$ cat src/rtl/pipe_reg_e_pkg.sv
// Shared pipeline constants for the MIPS core.
// Register, opcode and status encodings used by the D/E stage logic.
package pipe_reg_e_pkg;

    localparam logic [4:0] RNONE = 5'h1F;
    localparam logic [5:0] I_NOP = 6'h00;

    localparam logic [2:0] S_BUB = 3'd0;
    localparam logic [2:0] S_AOK = 3'd1;
    localparam logic [2:0] S_HLT = 3'd2;
    localparam logic [2:0] S_ADR = 3'd3;
    localparam logic [2:0] S_INS = 3'd4;

    // A real source register equal to a real destination register.
    function automatic logic src_hits(input logic [4:0] src,
                                      input logic [4:0] dst);
        return (src != RNONE) && (dst != RNONE) && (src == dst);
    endfunction

endpackage

$ cat src/rtl/pipe_reg_e_hazard_ctl.sv
// Load-use interlock and F/D stall generation.
// Purely combinational; shared with the fetch/decode register control.
module hazard_ctl
    import pipe_reg_e_pkg::*;
(
    input  logic [4:0] d_srcA,
    input  logic [4:0] d_srcB,
    input  logic [4:0] E_dstM,
    input  logic       m_stall,
    output logic       load_use,
    output logic       stall_fd
);

    // Decode needs a value that the load in E has not produced yet.
    always_comb begin
        load_use = src_hits(d_srcA, E_dstM) | src_hits(d_srcB, E_dstM);
        stall_fd = load_use | m_stall;
    end

endmodule

$ cat src/rtl/pipe_reg_e.sv
// Decode-to-execute pipeline register with bubble/stall control
// and a saturating count of inserted bubbles.
module pipe_reg_e
    import pipe_reg_e_pkg::*;
#(
    parameter int W     = 32,
    parameter int CNT_W = 16
) (
    input  logic             clk,
    input  logic             reset,
    input  logic [5:0]       d_icode,
    input  logic [5:0]       d_ifun,
    input  logic [W-1:0]     d_valA,
    input  logic [W-1:0]     d_valB,
    input  logic [W-1:0]     d_imm,
    input  logic [W-1:0]     d_pc,
    input  logic [4:0]       d_srcA,
    input  logic [4:0]       d_srcB,
    input  logic [4:0]       d_dstE,
    input  logic [4:0]       d_dstM,
    input  logic [2:0]       d_stat,
    input  logic             e_mispredict,
    input  logic             m_stall,
    output logic [5:0]       E_icode,
    output logic [5:0]       E_ifun,
    output logic [W-1:0]     E_valA,
    output logic [W-1:0]     E_valB,
    output logic [W-1:0]     E_imm,
    output logic [W-1:0]     E_pc,
    output logic [4:0]       E_srcA,
    output logic [4:0]       E_srcB,
    output logic [4:0]       E_dstE,
    output logic [4:0]       E_dstM,
    output logic [2:0]       E_stat,
    output logic             load_use,
    output logic             stall_fd,
    output logic [CNT_W-1:0] bubble_cnt
);

    logic [5:0]       icode_q, icode_d, ifun_q, ifun_d;
    logic [W-1:0]     valA_q, valA_d, valB_q, valB_d;
    logic [W-1:0]     imm_q, imm_d, pc_q, pc_d;
    logic [4:0]       srcA_q, srcA_d, srcB_q, srcB_d;
    logic [4:0]       dstE_q, dstE_d, dstM_q, dstM_d;
    logic [2:0]       stat_q, stat_d;
    logic [CNT_W-1:0] cnt_q, cnt_d;

    hazard_ctl u_hazard_ctl (
        .d_srcA   (d_srcA),
        .d_srcB   (d_srcB),
        .E_dstM   (dstM_q),
        .m_stall  (m_stall),
        .load_use (load_use),
        .stall_fd (stall_fd)
    );

    // Select hold, bubble or capture; one counter step per bubble.
    always_comb begin
        icode_d = icode_q;
        ifun_d  = ifun_q;
        valA_d  = valA_q;
        valB_d  = valB_q;
        imm_d   = imm_q;
        pc_d    = pc_q;
        srcA_d  = srcA_q;
        srcB_d  = srcB_q;
        dstE_d  = dstE_q;
        dstM_d  = dstM_q;
        stat_d  = stat_q;
        cnt_d   = cnt_q;
        if (m_stall) begin
            cnt_d = cnt_q;
        end else if (e_mispredict || load_use) begin
            icode_d = I_NOP;
            ifun_d  = '0;
            valA_d  = '0;
            valB_d  = '0;
            imm_d   = '0;
            pc_d    = '0;
            srcA_d  = RNONE;
            srcB_d  = RNONE;
            dstE_d  = RNONE;
            dstM_d  = RNONE;
            stat_d  = S_BUB;
            if (cnt_q != {CNT_W{1'b1}}) begin
                cnt_d = cnt_q + CNT_W'(1);
            end
        end else begin
            icode_d = d_icode;
            ifun_d  = d_ifun;
            valA_d  = d_valA;
            valB_d  = d_valB;
            imm_d   = d_imm;
            pc_d    = d_pc;
            srcA_d  = d_srcA;
            srcB_d  = d_srcB;
            dstE_d  = d_dstE;
            dstM_d  = d_dstM;
            stat_d  = d_stat;
        end
    end

    // E-stage register bank; reset loads a bubble and clears the count.
    always_ff @(posedge clk) begin
        if (reset) begin
            icode_q <= I_NOP;
            ifun_q  <= '0;
            valA_q  <= '0;
            valB_q  <= '0;
            imm_q   <= '0;
            pc_q    <= '0;
            srcA_q  <= RNONE;
            srcB_q  <= RNONE;
            dstE_q  <= RNONE;
            dstM_q  <= RNONE;
            stat_q  <= S_BUB;
            cnt_q   <= '0;
        end else begin
            icode_q <= icode_d;
            ifun_q  <= ifun_d;
            valA_q  <= valA_d;
            valB_q  <= valB_d;
            imm_q   <= imm_d;
            pc_q    <= pc_d;
            srcA_q  <= srcA_d;
            srcB_q  <= srcB_d;
            dstE_q  <= dstE_d;
            dstM_q  <= dstM_d;
            stat_q  <= stat_d;
            cnt_q   <= cnt_d;
        end
    end

    assign E_icode    = icode_q;
    assign E_ifun     = ifun_q;
    assign E_valA     = valA_q;
    assign E_valB     = valB_q;
    assign E_imm      = imm_q;
    assign E_pc       = pc_q;
    assign E_srcA     = srcA_q;
    assign E_srcB     = srcB_q;
    assign E_dstE     = dstE_q;
    assign E_dstM     = dstM_q;
    assign E_stat     = stat_q;
    assign bubble_cnt = cnt_q;

endmodule
$ cat config.mk
export PLATFORM = asap7
export DESIGN_NAME = pipe_reg_e
export DESIGN_NICKNAME = d
export VERILOG_FILES = /design/src/rtl/pipe_reg_e_pkg.sv /design/src/rtl/pipe_reg_e_hazard_ctl.sv /design/src/rtl/pipe_reg_e.sv
export SDC_FILE = /design/constraint.sdc
export NUM_CORES = 1
export LEC_CHECK = 0
export BUFFER_PORTS_ARGS = -buffer_cell BUFx2_ASAP7_75t_R
export CAP_MARGIN = 20
export CORE_UTILIZATION = 38
export CORNER = BC
export DETAILED_ROUTE_END_ITERATION = 8
export PLACE_DENSITY = 0.73
export SLEW_MARGIN = 20
export SYNTH_ARGS = -nofsm -noshare
export SYNTH_HDL_FRONTEND = slang
export SYNTH_SLANG_ARGS = --single-unit
export TNS_END_PERCENT = 10
$ cat constraint.sdc
# times in ps, capacitances in fF
create_clock -name clk -period 175 [get_ports clk]
set_input_delay 8.75 -clock clk [delete_from_list [all_inputs] [get_ports clk]]
set_output_delay 8.75 -clock clk [all_outputs]
set_load 2 [all_outputs]
Yosys cells after proc, flatten, opt, wreduce, memory -nomap -nowiden:

Index checks and enable logic that the tools add are counted.

* memories kept: 0
* bits of input ports: 167
* memory bits (read-only): 0
* memory bits (writable): 0
* flip-flop bits (word level): 179
* latch bits: 0

* divide/modulo/power cells: 0
* mux-type cells: 11
* $lt $le $gt $ge: 0
* multipliers: 0
* equal/unequal tests: 6
* bitwise logic cells: 3
* shift operators: 0
* add/subtract/negate cells: 1
* reductions and logical operators: 6

Operators by type and width (count)
* two-way mux 32 bit: 4
* two-way mux 5 bit: 4
* adder 16 x 1 -> 16 bit, second input constant: 1
* != test 16 bit, second input constant: 1
* != test 5 bit, second input constant: 3
* two-way mux 6 bit: 2
* == test 5 bit: 2
* logical AND 1 bit: 4
* two-way mux 3 bit: 1
* AND reduction 3 bit: 1
* bitwise OR 1 bit: 2
* logical OR 1 bit: 1
* inverter 1 bit: 1

Longest topological paths before layout:

Gate-level depths: netlist of the first run.

* depth after elaboration: 6
* depth in mapped cells: 7

Hierarchy:

A second synthesis of the first run with hierarchy kept.

* cell total of the unflattened synthesis: 1003
* area, all modules: 118.433 µm²

By module, submodules not included
* pipe_reg_e: sequential area each 52.196 µm², area each 115.809 µm², cells each 985, instances 1
* hazard_ctl: sequential area each 0.000 µm², area each 2.624 µm², cells each 18, instances 1

Worst setup path after synthesis of the first run:

Ideal clock, no wire load.

* kind: flip-flop to flip-flop
* start: register dstM_q[3] (netlist: E_dstM[3])
* end: register dstE_q[3] (netlist: E_dstE[3])
* arrival: 188.5 ps
* slack: -27.8 ps
* stages on the path, launching flop included: 8
* clock period less this slack: 202.8 ps
* cell sequence: DFFHQNx1 XOR2x1 AND3x1 AOI221x1 BUFx3 BUFx3 AO32x1 NAND2x1

* longest elaborated chain between the ends: 6
* elaborated cells on any way between the ends: 10
* classes of those cells: eq/ne: 3; mux: 1; bitwise: 1; reduce/logical: 5

RTL lines
* start, declared: line pipe_reg_e.sv:44 `logic [4:0] dstE_q, dstE_d, dstM_q, dstM_d;`
* start signal, assigned: line pipe_reg_e.sv:128 `dstM_q <= dstM_d;`
* != test 5 bit: line pipe_reg_e_pkg.sv:17 `return (src != RNONE) && (dst != RNONE) && (src == dst);`
* logical AND 1 bit (2 in a row): line pipe_reg_e_pkg.sv:17
* bitwise OR 1 bit *: line pipe_reg_e_hazard_ctl.sv:16 `load_use = src_hits(d_srcA, E_dstM) | src_hits(d_srcB, E_dstM);`
* logical OR 1 bit *: line pipe_reg_e.sv:73 `end else if (e_mispredict || load_use) begin`
* two-way mux 5 bit *: line pipe_reg_e.sv:73
* end signal, assigned: line pipe_reg_e.sv:127 `dstE_q <= dstE_d;`
* end, declared: line pipe_reg_e.sv:44

Mark *: on every way between the ends. The rest lies on a longest branch, timed or not.
A chain may end at the register's enable or synchronous reset.

Worst setup path in the final report of the first run:

* start: register dstM_q[0] (netlist: E_dstM[0])
* end: register imm_q[9] (netlist: E_imm[9])

* longest elaborated chain between the ends: 6
* elaborated cells on any way between the ends: 10
* classes of those cells: eq/ne: 3; mux: 1; bitwise: 1; reduce/logical: 5

RTL lines
* != test 5 bit: line pipe_reg_e_pkg.sv:17
* logical AND 1 bit (2 in a row): line pipe_reg_e_pkg.sv:17
* bitwise OR 1 bit *: line pipe_reg_e_hazard_ctl.sv:16
* logical OR 1 bit *: line pipe_reg_e.sv:73
* two-way mux 32 bit *: line pipe_reg_e.sv:73
* end signal, assigned: line pipe_reg_e.sv:123 `imm_q <= imm_d;`
* end, declared: line pipe_reg_e.sv:42 `logic [W-1:0] imm_q, imm_d, pc_q, pc_d;`

Marked as above.

==> reports/metrics.cfg, run 1 <==
[routing]
drtIter0Drc=360
ant_nets=0
wl_per_cell_um=2.22
wl_um=4110
vias=12200
via_per_inst=6.59
firstDrtPassIters=4
drc=0

[sta]
min_period_ps=240
layout_setup_ws_ps=-64.9
rsz0062_at_grt=true
drv_slew=0
fin_skew_ps=5.74
min_period_over_period=1.37
setup-violations-final=181
maxSlewHeadroom=0.234
final_hold_viol_count=0
fmax_ghz=4.17
worst_pin_slew_ps=245

[floorplan]
dieHeight_um=19.1
pin_count=348
dieArea_sq_um=364
rows=62
core-area_sq_um=285
start_util=0.390
fp.dieW_um=19.1

[outcome]
outcome=finished with violations
violations=negative setup slack

[power]
p_sw_w=0.00101
seqPwrFrac=0.399
swShare=0.245
totalPowerFinal_w=0.00411
clkPwrFrac=0.400
powerDensity_nw_per_um2=22400
p_comb_frac=0.201
ir_drop_mv=8.80
internal-power_w=0.00310
p_leak_nw=118

[grt]
grt_pass1_wl_um=5310
first_global_vias=10300
grt_max_degree=137
grt_overflow_total=0
grt.total_usage=0.113

[yosys]
synth_top_area_frac=0.470
yosysMostFrequentCell=INVx1
synth_seq_area_share=0.470
yosys-top-cells-count=INVx1 (204), DFFHQNx1 (179), AO32x1 (163)
syn-cell-area_sq_um=111
yosys_most_used_dff=DFFHQNx1
synthArstFlopShare=0
synth_fp_nets=1042
synth_area_leader_cell=DFFHQNx1
ys_types=31
synth_warnings=1
ys_seq_elements=179
syn_avg_cell_area_sq_um=0.127
ys_top_cells_by_area=DFFHQNx1 (47%), AO32x1 (17%), AND2x2 (11%)
synthCells=875

[min_path]
hold_class=input pin to flip-flop

[clock_tree]
clockRootBuffer=BUFx4
numCtsBuffers=17
cts.sinks=179
clockBufferDepth=2
cts_tree=built
clkLatencyLatePin_ps=64
path_clk_slew_ps=16
h-tree-depth=4

[place]
pre_cts_slack_ps=-31.6
gp_congestion=0.583
place_area_sq_um=140
detailed_place_hpwl_um=2180
io_buffers=347
dp_cells=1327

[critical_path]
worstPathRequired_ps=234
worstPathArrival_ps=299
setup.worst_path.start_class=flip-flop
reg2reg_slack_ps=-65
endpoint_kind=flip-flop
crit_type=flip-flop to flip-flop
worst-path-max-fanout=31

[cells_and_area]
syn_to_final_growth_pct=65.2
fin_cells=1853
layout.nets=1884
drive_above_1_share=0.632
design_area_sq_um=183
antenna_cells=0
final_util=0.644

[run]
drv_cap=0

through the flow:
stage	hold WS, ps	TNS (ps)
final	4.95	-8819
after detailed placement	25.3	-4666
after global routing	1.90	-10314
after global placement	24.9	-4331
after CTS	-28.3	-7783
after floorplan	3.48	-3913
final timing paths:
kind / from / to / cells after the start
worst max register to register: E_dstM[0] / E_imm[9] / 8
worst max-delay path: E_dstM[0] / E_imm[9] / 8
worst min-delay path: d_dstM[0] / E_dstM[0] / 7
worst min register to register: bubble_cnt[15] / bubble_cnt[15] / 2
cell families (layout without fill, tap and decap cells):
family | after synthesis | in the layout | share of synthesized area
AOI/OAI and AO/OA | 188 | 188 | 0.200
xor gates and xnor gates | 10 | 10 | 0.0154
buffers and inverters | 282 | 1136 | 0.140
DFF | 179 | 179 | 0.470
and+or+nand+nor | 216 | 216 | 0.174
cell type report:
cell class	instances	area, sq um
clock buffer	26	6.09
clock inverter	5	0.481
fill	1170	101
inverter	205	9.07
multi-input combinational	414	43.2
sequential	179	52.2
tap	124	3.62
timing repair buffer	900	68.6
placed cells by master (no fill, tap or decap), types with 3 or more instances in the layout:
cell,n
AND3x1,16
OR4x1,7
BUFx6f,17
XOR2x1,6
NAND2x1,27
AOI211x1,3
BUFx10,16
AOI21x1,3
AND2x2,143
DFFHQNx1,177
BUFx2,834
BUFx24,6
OR3x1,3
AO32x1,163
AND4x1,8
INVx2,3
XNOR2x2,3
NOR2x1,5
AND5x1,3
INVx3,4
BUFx3,45
BUFx12f,4
INVx1,200
AO21x1,11
flip-flops by register name, indices dropped and copies added (netlist names):
| signal | flops |
|---|---|
| E_imm | 32 |
| E_srcA | 5 |
| E_valA | 32 |
| E_pc | 32 |
| E_stat | 3 |
| E_dstM | 5 |
| E_icode | 6 |
| E_dstE | 5 |
| E_ifun | 6 |
| E_valB | 32 |
| bubble_cnt | 16 |
| E_srcB | 5 |
timing repair:
item,in CTS,in global routing
endpoints found under the hold margin,170,155
gates resized for setup,14,8
gates cloned,0,0
pin swaps,30,5
hold buffers,274,215
setup buffers,4,2
setup endpoints to repair,181,181
per-layer routing:
metal | track usage | up-vias | wire length [um]
M2 | 0.237 | 6088 | 1250
M3 | 0.219 | 1311 | 2000
M7 | 0 | - | 0
M5 | 0.0370 | 0 | 194
M4 | 0.0637 | 194 | 666
M1 | - | 4614 | -
M6 | 0 | 0 | 0
power groups by stage:
stage	clock (W)	sequential [W]	combinational, W
final	0.00164	0.00164	0.000826
after global routing	0.00170	0.00164	0.000852
after CTS	0.00165	0.00164	0.000688
after detailed placement	0	0.00169	0.000538
after global placement	0	0.00169	0.000535
after floorplan	0	0.00169	0.000351
worst max-delay path, stage by stage (launching register included):
cell      delay, ps
DFFHQNx1         50
XOR2x1           19
AND3x2           23
AOI221x1         21
BUFx6f           20
BUFx3            23
BUFx12f          20
AO32x1           30
AND2x2           15
(Power assumes the default switching activity.)
==> inputs of run 2 (changes only) <==
Settings changed: BUFFER_PORTS_ARGS -buffer_cell BUFx2_ASAP7_75t_R to not set, DONT_BUFFER_PORTS set to 1, PLACE_DENSITY 0.73 to 0.62.
==> run 2 against run 1 <==
  * Global-route usage down 2.1 points
  * Combinational power down 23%
  * Largest power group unchanged
  * Worst setup slack worse by 28 ps
  * Worst hold slack worse by 50 ps
  * Largest cell class is now flip-flops and latches
  * First-iteration DRC count down 18%
  * Non-clock buffer count down 393
  * Sequential power about the same
  * Routed wire length down 17%
  * The flow finishes with violations (negative hold slack, max-slew violations, negative setup slack)
  * Register-to-register slack better by 5 ps
==> reports/metrics.cfg, run 2 (same netlist as run 1, synthesis figures left out) <==
[sta]
whs_ps=-45.5
min_period_over_period=1.53
layout_setup_ws_ps=-92.6
drv_slew=52
rsz0062_at_grt=true
min_period_ps=268
worst_pin_slew_ps=363
maxSlewHeadroom=-0.134
fin_skew_ps=4.69
fmax_ghz=3.74
setup-violations-final=181
final_hold_viol_count=147

[clock_tree]
path_clk_slew_ps=16
clockRootBuffer=BUFx4
clockBufferDepth=2
numCtsBuffers=17
clkLatencyLatePin_ps=64
cts.sinks=179
h-tree-depth=4
cts_tree=built

[critical_path]
cp_slowest_cell=INVx1
setup.worst_path.start_class=input pin
endpoint_kind=flip-flop
worst-path-max-fanout=165
crit_type=input pin to flip-flop
worstPathRequired_ps=226
worstPathArrival_ps=319
cp_top_family=buffers and inverters
cp_cell_sequence=INVx1, AND5x1, AND3x1, OA21x2
slowest_delay_ps=109
worst-path-buf-inv=1

[cells_and_area]
syn_to_final_growth_pct=39.5
drive_above_1_share=0.522
layout.nets=1491
final_cell_mix=BUFx2 (448), INVx1 (201), DFFHQNx1 (178)
antenna_cells=0
design_area_sq_um=155
layout_commonest_cell=BUFx2

[floorplan]
fp.dieW_um=19.1
rows=62
start_util=0.390
core-area_sq_um=285
pin_count=348
dieArea_sq_um=364
dieHeight_um=19.1

[power]
p_leak_nw=96.4
powerDensity_nw_per_um2=24300
ir_drop_mv=8.96

[min_path]
hold_class=input pin to flip-flop

[outcome]
outcome=finished with violations
violations=negative hold slack, max-slew violations, negative setup slack

[routing]
firstDrtPassIters=4
drc=0
wl_per_cell_um=2.32
ant_nets=0
wl_um=3400
via_per_inst=7.02
vias=10300
drtIter0Drc=294

[grt]
first_global_vias=8207
grt.total_usage=0.0928
grt_max_degree=166
grt_overflow_total=0
grt_pass1_wl_um=4340

[place]
place_area_sq_um=113
gp_congestion=0.577
io_buffers=0
detailed_place_hpwl_um=1910
pre_cts_slack_ps=-42.2

[run]
drv_cap=0

## run 2: cell types whose count changed in the layout (fill, tap and decap cells not counted), sizes merged
| cell | delta |
|---|---|
| BUF | -396 |
| INV | +1 |
| CKINVDC | +3 |
## run 2: final cells by class
type	count	area, sq um
Sequential cell	179	52.2
Tap cell	124	3.62
Multi-Input combinational cell	414	43.2
Clock inverter	9	1.53
Fill cell	1174	130
Timing Repair Buffer	507	40.2
Inverter	205	9.07
Clock buffer	23	4.99
## run 2: path summary, 6_finish.rpt
kind | from | endpoint | slack, ps | cells after the start
min reg2reg | bubble_cnt[15] | bubble_cnt[15] | 47 | 2
max reg2reg | E_dstM[2] | E_imm[8] | -60 | 9
max | m_stall | bubble_cnt[8] | -93 | 4
min | m_stall | E_dstM[4] | -46 | 2
## run 2: where the power goes
part	internal [W]	total [W]	switching [W]
clock network	0.000841	0.00149	0.000649
registers	0.00162	0.00164	0.0000214
logic	0.000352	0.000634	0.000282
## run 2: layer usage
layer  up-vias  global-route usage  routed length (um)
M2        5103               0.191                1040
M5           4              0.0335                 190
M1        3833                   -                   -
M3        1112               0.172                1600
M7           -                   0                   0
M4         208              0.0627                 564
M6           0                   0                   1
## run 2: timing repair
action                     CTS  global route
resized for setup           21            10
pin swaps                   24            58
setup buffers                6             1
hold endpoints to repair   179           163
hold buffers               203           244
gates cloned                 3             2
setup endpoints to repair  181           181
## run 2: metrics by stage
step                 util  total power [W]  hold slack (ps)  instances  TNS [ps]
floorplan               -          0.00204             3.48        875     -3913
global placement    0.397          0.00204             4.88        970     -5478
detailed placement  0.397          0.00205             5.09        970     -6238
CTS                 0.478          0.00363            -45.1       1214     -8811
global route        0.544          0.00384            -45.8       1461    -10830
finish              0.544          0.00376            -45.5       1461     -9693
==> inputs of run 3 (changes only) <==
Settings changed: TNS_END_PERCENT 10 to 50.
==> run 3 against run 2 <==
  * The run still ends with negative hold slack, max-slew violations, negative setup slack unresolved
  * Total power fell by 0.62%
  * Global-route usage hardly changed
  * Worst setup slack improved by 35 ps
  * Cell area fell by 0.51%
  * Maximum frequency rose by 15%
  * Largest power group unchanged
==> reports/metrics.cfg, run 3 (same netlist as run 1, synthesis figures left out) <==
[routing]
drc=0
drtIter0Drc=348
firstDrtPassIters=4
via_per_inst=7.01
wl_per_cell_um=2.33
wl_um=3410
vias=10300
ant_nets=0

[critical_path]
worstPathRequired_ps=221
worst-path-max-fanout=163
cp_slowest_cell=AO32x1
slowest_delay_ps=88
reg2reg_slack_ps=-53
worst-path-buf-inv=1
setup.worst_path.start_class=input pin
crit_type=input pin to flip-flop
worstPathArrival_ps=279
endpoint_kind=flip-flop
cp_top_family=compound AO/OA/AOI/OAI gates
cp_cell_sequence=BUFx8, AO32x1, NAND2x1

[power]
internal-power_w=0.00278
swShare=0.257
totalPowerFinal_w=0.00374
clkPwrFrac=0.391
p_comb_frac=0.171
powerDensity_nw_per_um2=24300
ir_drop_mv=8.57
seqPwrFrac=0.438
p_leak_nw=95.7
p_sw_w=0.000963

[place]
io_buffers=0
detailed_place_hpwl_um=1940
pre_cts_slack_ps=-35.2
gp_congestion=0.566

[cells_and_area]
layout.nets=1496
antenna_cells=0
layout_commonest_cell=BUFx2
fill_cells=1192
final_cell_mix=BUFx2 (451), INVx1 (201), DFFHQNx1 (178)
syn_to_final_growth_pct=38.8
drive_above_1_share=0.524

[sta]
worst_pin_slew_ps=483
rsz0062_at_grt=true
maxSlewHeadroom=-0.511
layout_setup_ws_ps=-57.8
fin_skew_ps=4.92
whs_ps=-26.7
fmax_ghz=4.30
min_period_over_period=1.33
min_period_ps=233
setup-violations-final=181
final_hold_viol_count=147
drv_slew=110

[floorplan]
dieArea_sq_um=364
pin_count=348
rows=62
fp.dieW_um=19.1
core-area_sq_um=285
start_util=0.390
dieHeight_um=19.1

[outcome]
violations=negative hold slack, max-slew violations, negative setup slack
outcome=finished with violations

[clock_tree]
path_clk_slew_ps=14
cts.sinks=179
h-tree-depth=4
numCtsBuffers=17
clkLatencyLatePin_ps=64
cts_tree=built
clockRootBuffer=BUFx4
clockBufferDepth=2

[grt]
grt.total_usage=0.0930
grt_overflow_total=0
grt_max_degree=164
first_global_vias=8136
grt_pass1_wl_um=4330

[run]
drv_cap=0

[min_path]
hold_class=input pin to flip-flop

## run 3: layout make-up
cell class	count	area, sq um	area share
Clock buffer	22	4.78	0.0310
Inverter	205	9.05	0.0588
Clock inverter	10	1.41	0.00918
Tap cell	124	3.62	0.0235
Timing Repair Buffer	512	39.7	0.258
Multi-Input combinational cell	414	43.2	0.281
Sequential cell	179	52.2	0.339
## run 3: stage by stage
stage / area, sq um / hold WS (ps) / std cells / utilization / TNS, ps
finish: 154 / -26.7 / 1466 / 0.541 / -7782
global route: 154 / -30.4 / 1466 / 0.541 / -8032
CTS: 136 / -31.9 / 1219 / 0.477 / -7014
detailed placement: 114 / 5.72 / 978 / 0.400 / -5217
global placement: 114 / 5.67 / 978 / 0.400 / -5265
floorplan: 111 / 3.48 / 875 / - / -3748
## run 3: power by group through the flow
stage | Sequential (W) | Clock [W] | Combinational [W]
after global placement | 0.00169 | 0 | 0.000365
final | 0.00164 | 0.00146 | 0.000638
after detailed placement | 0.00169 | 0 | 0.000365
after global routing | 0.00164 | 0.00152 | 0.000658
after CTS | 0.00164 | 0.00148 | 0.000501
after floorplan | 0.00169 | 0 | 0.000352
## run 3: what timing repair did
action / CTS / global route
pin swaps: 9 / 3
hold endpoints to repair: 179 / 163
setup buffers: 4 / 0
gates cloned: 2 / 1
hold buffers: 205 / 246
setup endpoints to repair: 181 / 181
## run 3: final timing paths
check,start,endpoint,cells after the start
worst max register to register,E_dstM[2],E_pc[5],8
worst min-delay path,d_valA[29],E_valA[29],3
worst max-delay path,m_stall,E_dstE[2],3
worst min register to register,E_dstE[4],E_dstE[4],2
## run 3: worst register-to-register path, stage by stage, from the launching register on
cell and delay, ps:
DFFHQNx1 47, XNOR2x2 29, AOI211x1 16, AOI221x1 20, BUFx3 19, BUFx3 21
BUFx6f 29, AO32x1 26, AND2x2 16
## run 3: layer usage
layer	part of all wire	routed length (um)	global-route usage
M2	0.31	1070	0.199
M3	0.46	1580	0.169
M4	0.17	571	0.0580
M5	0.055	187	0.0336
M6	0	0	0
M7	0	0	0
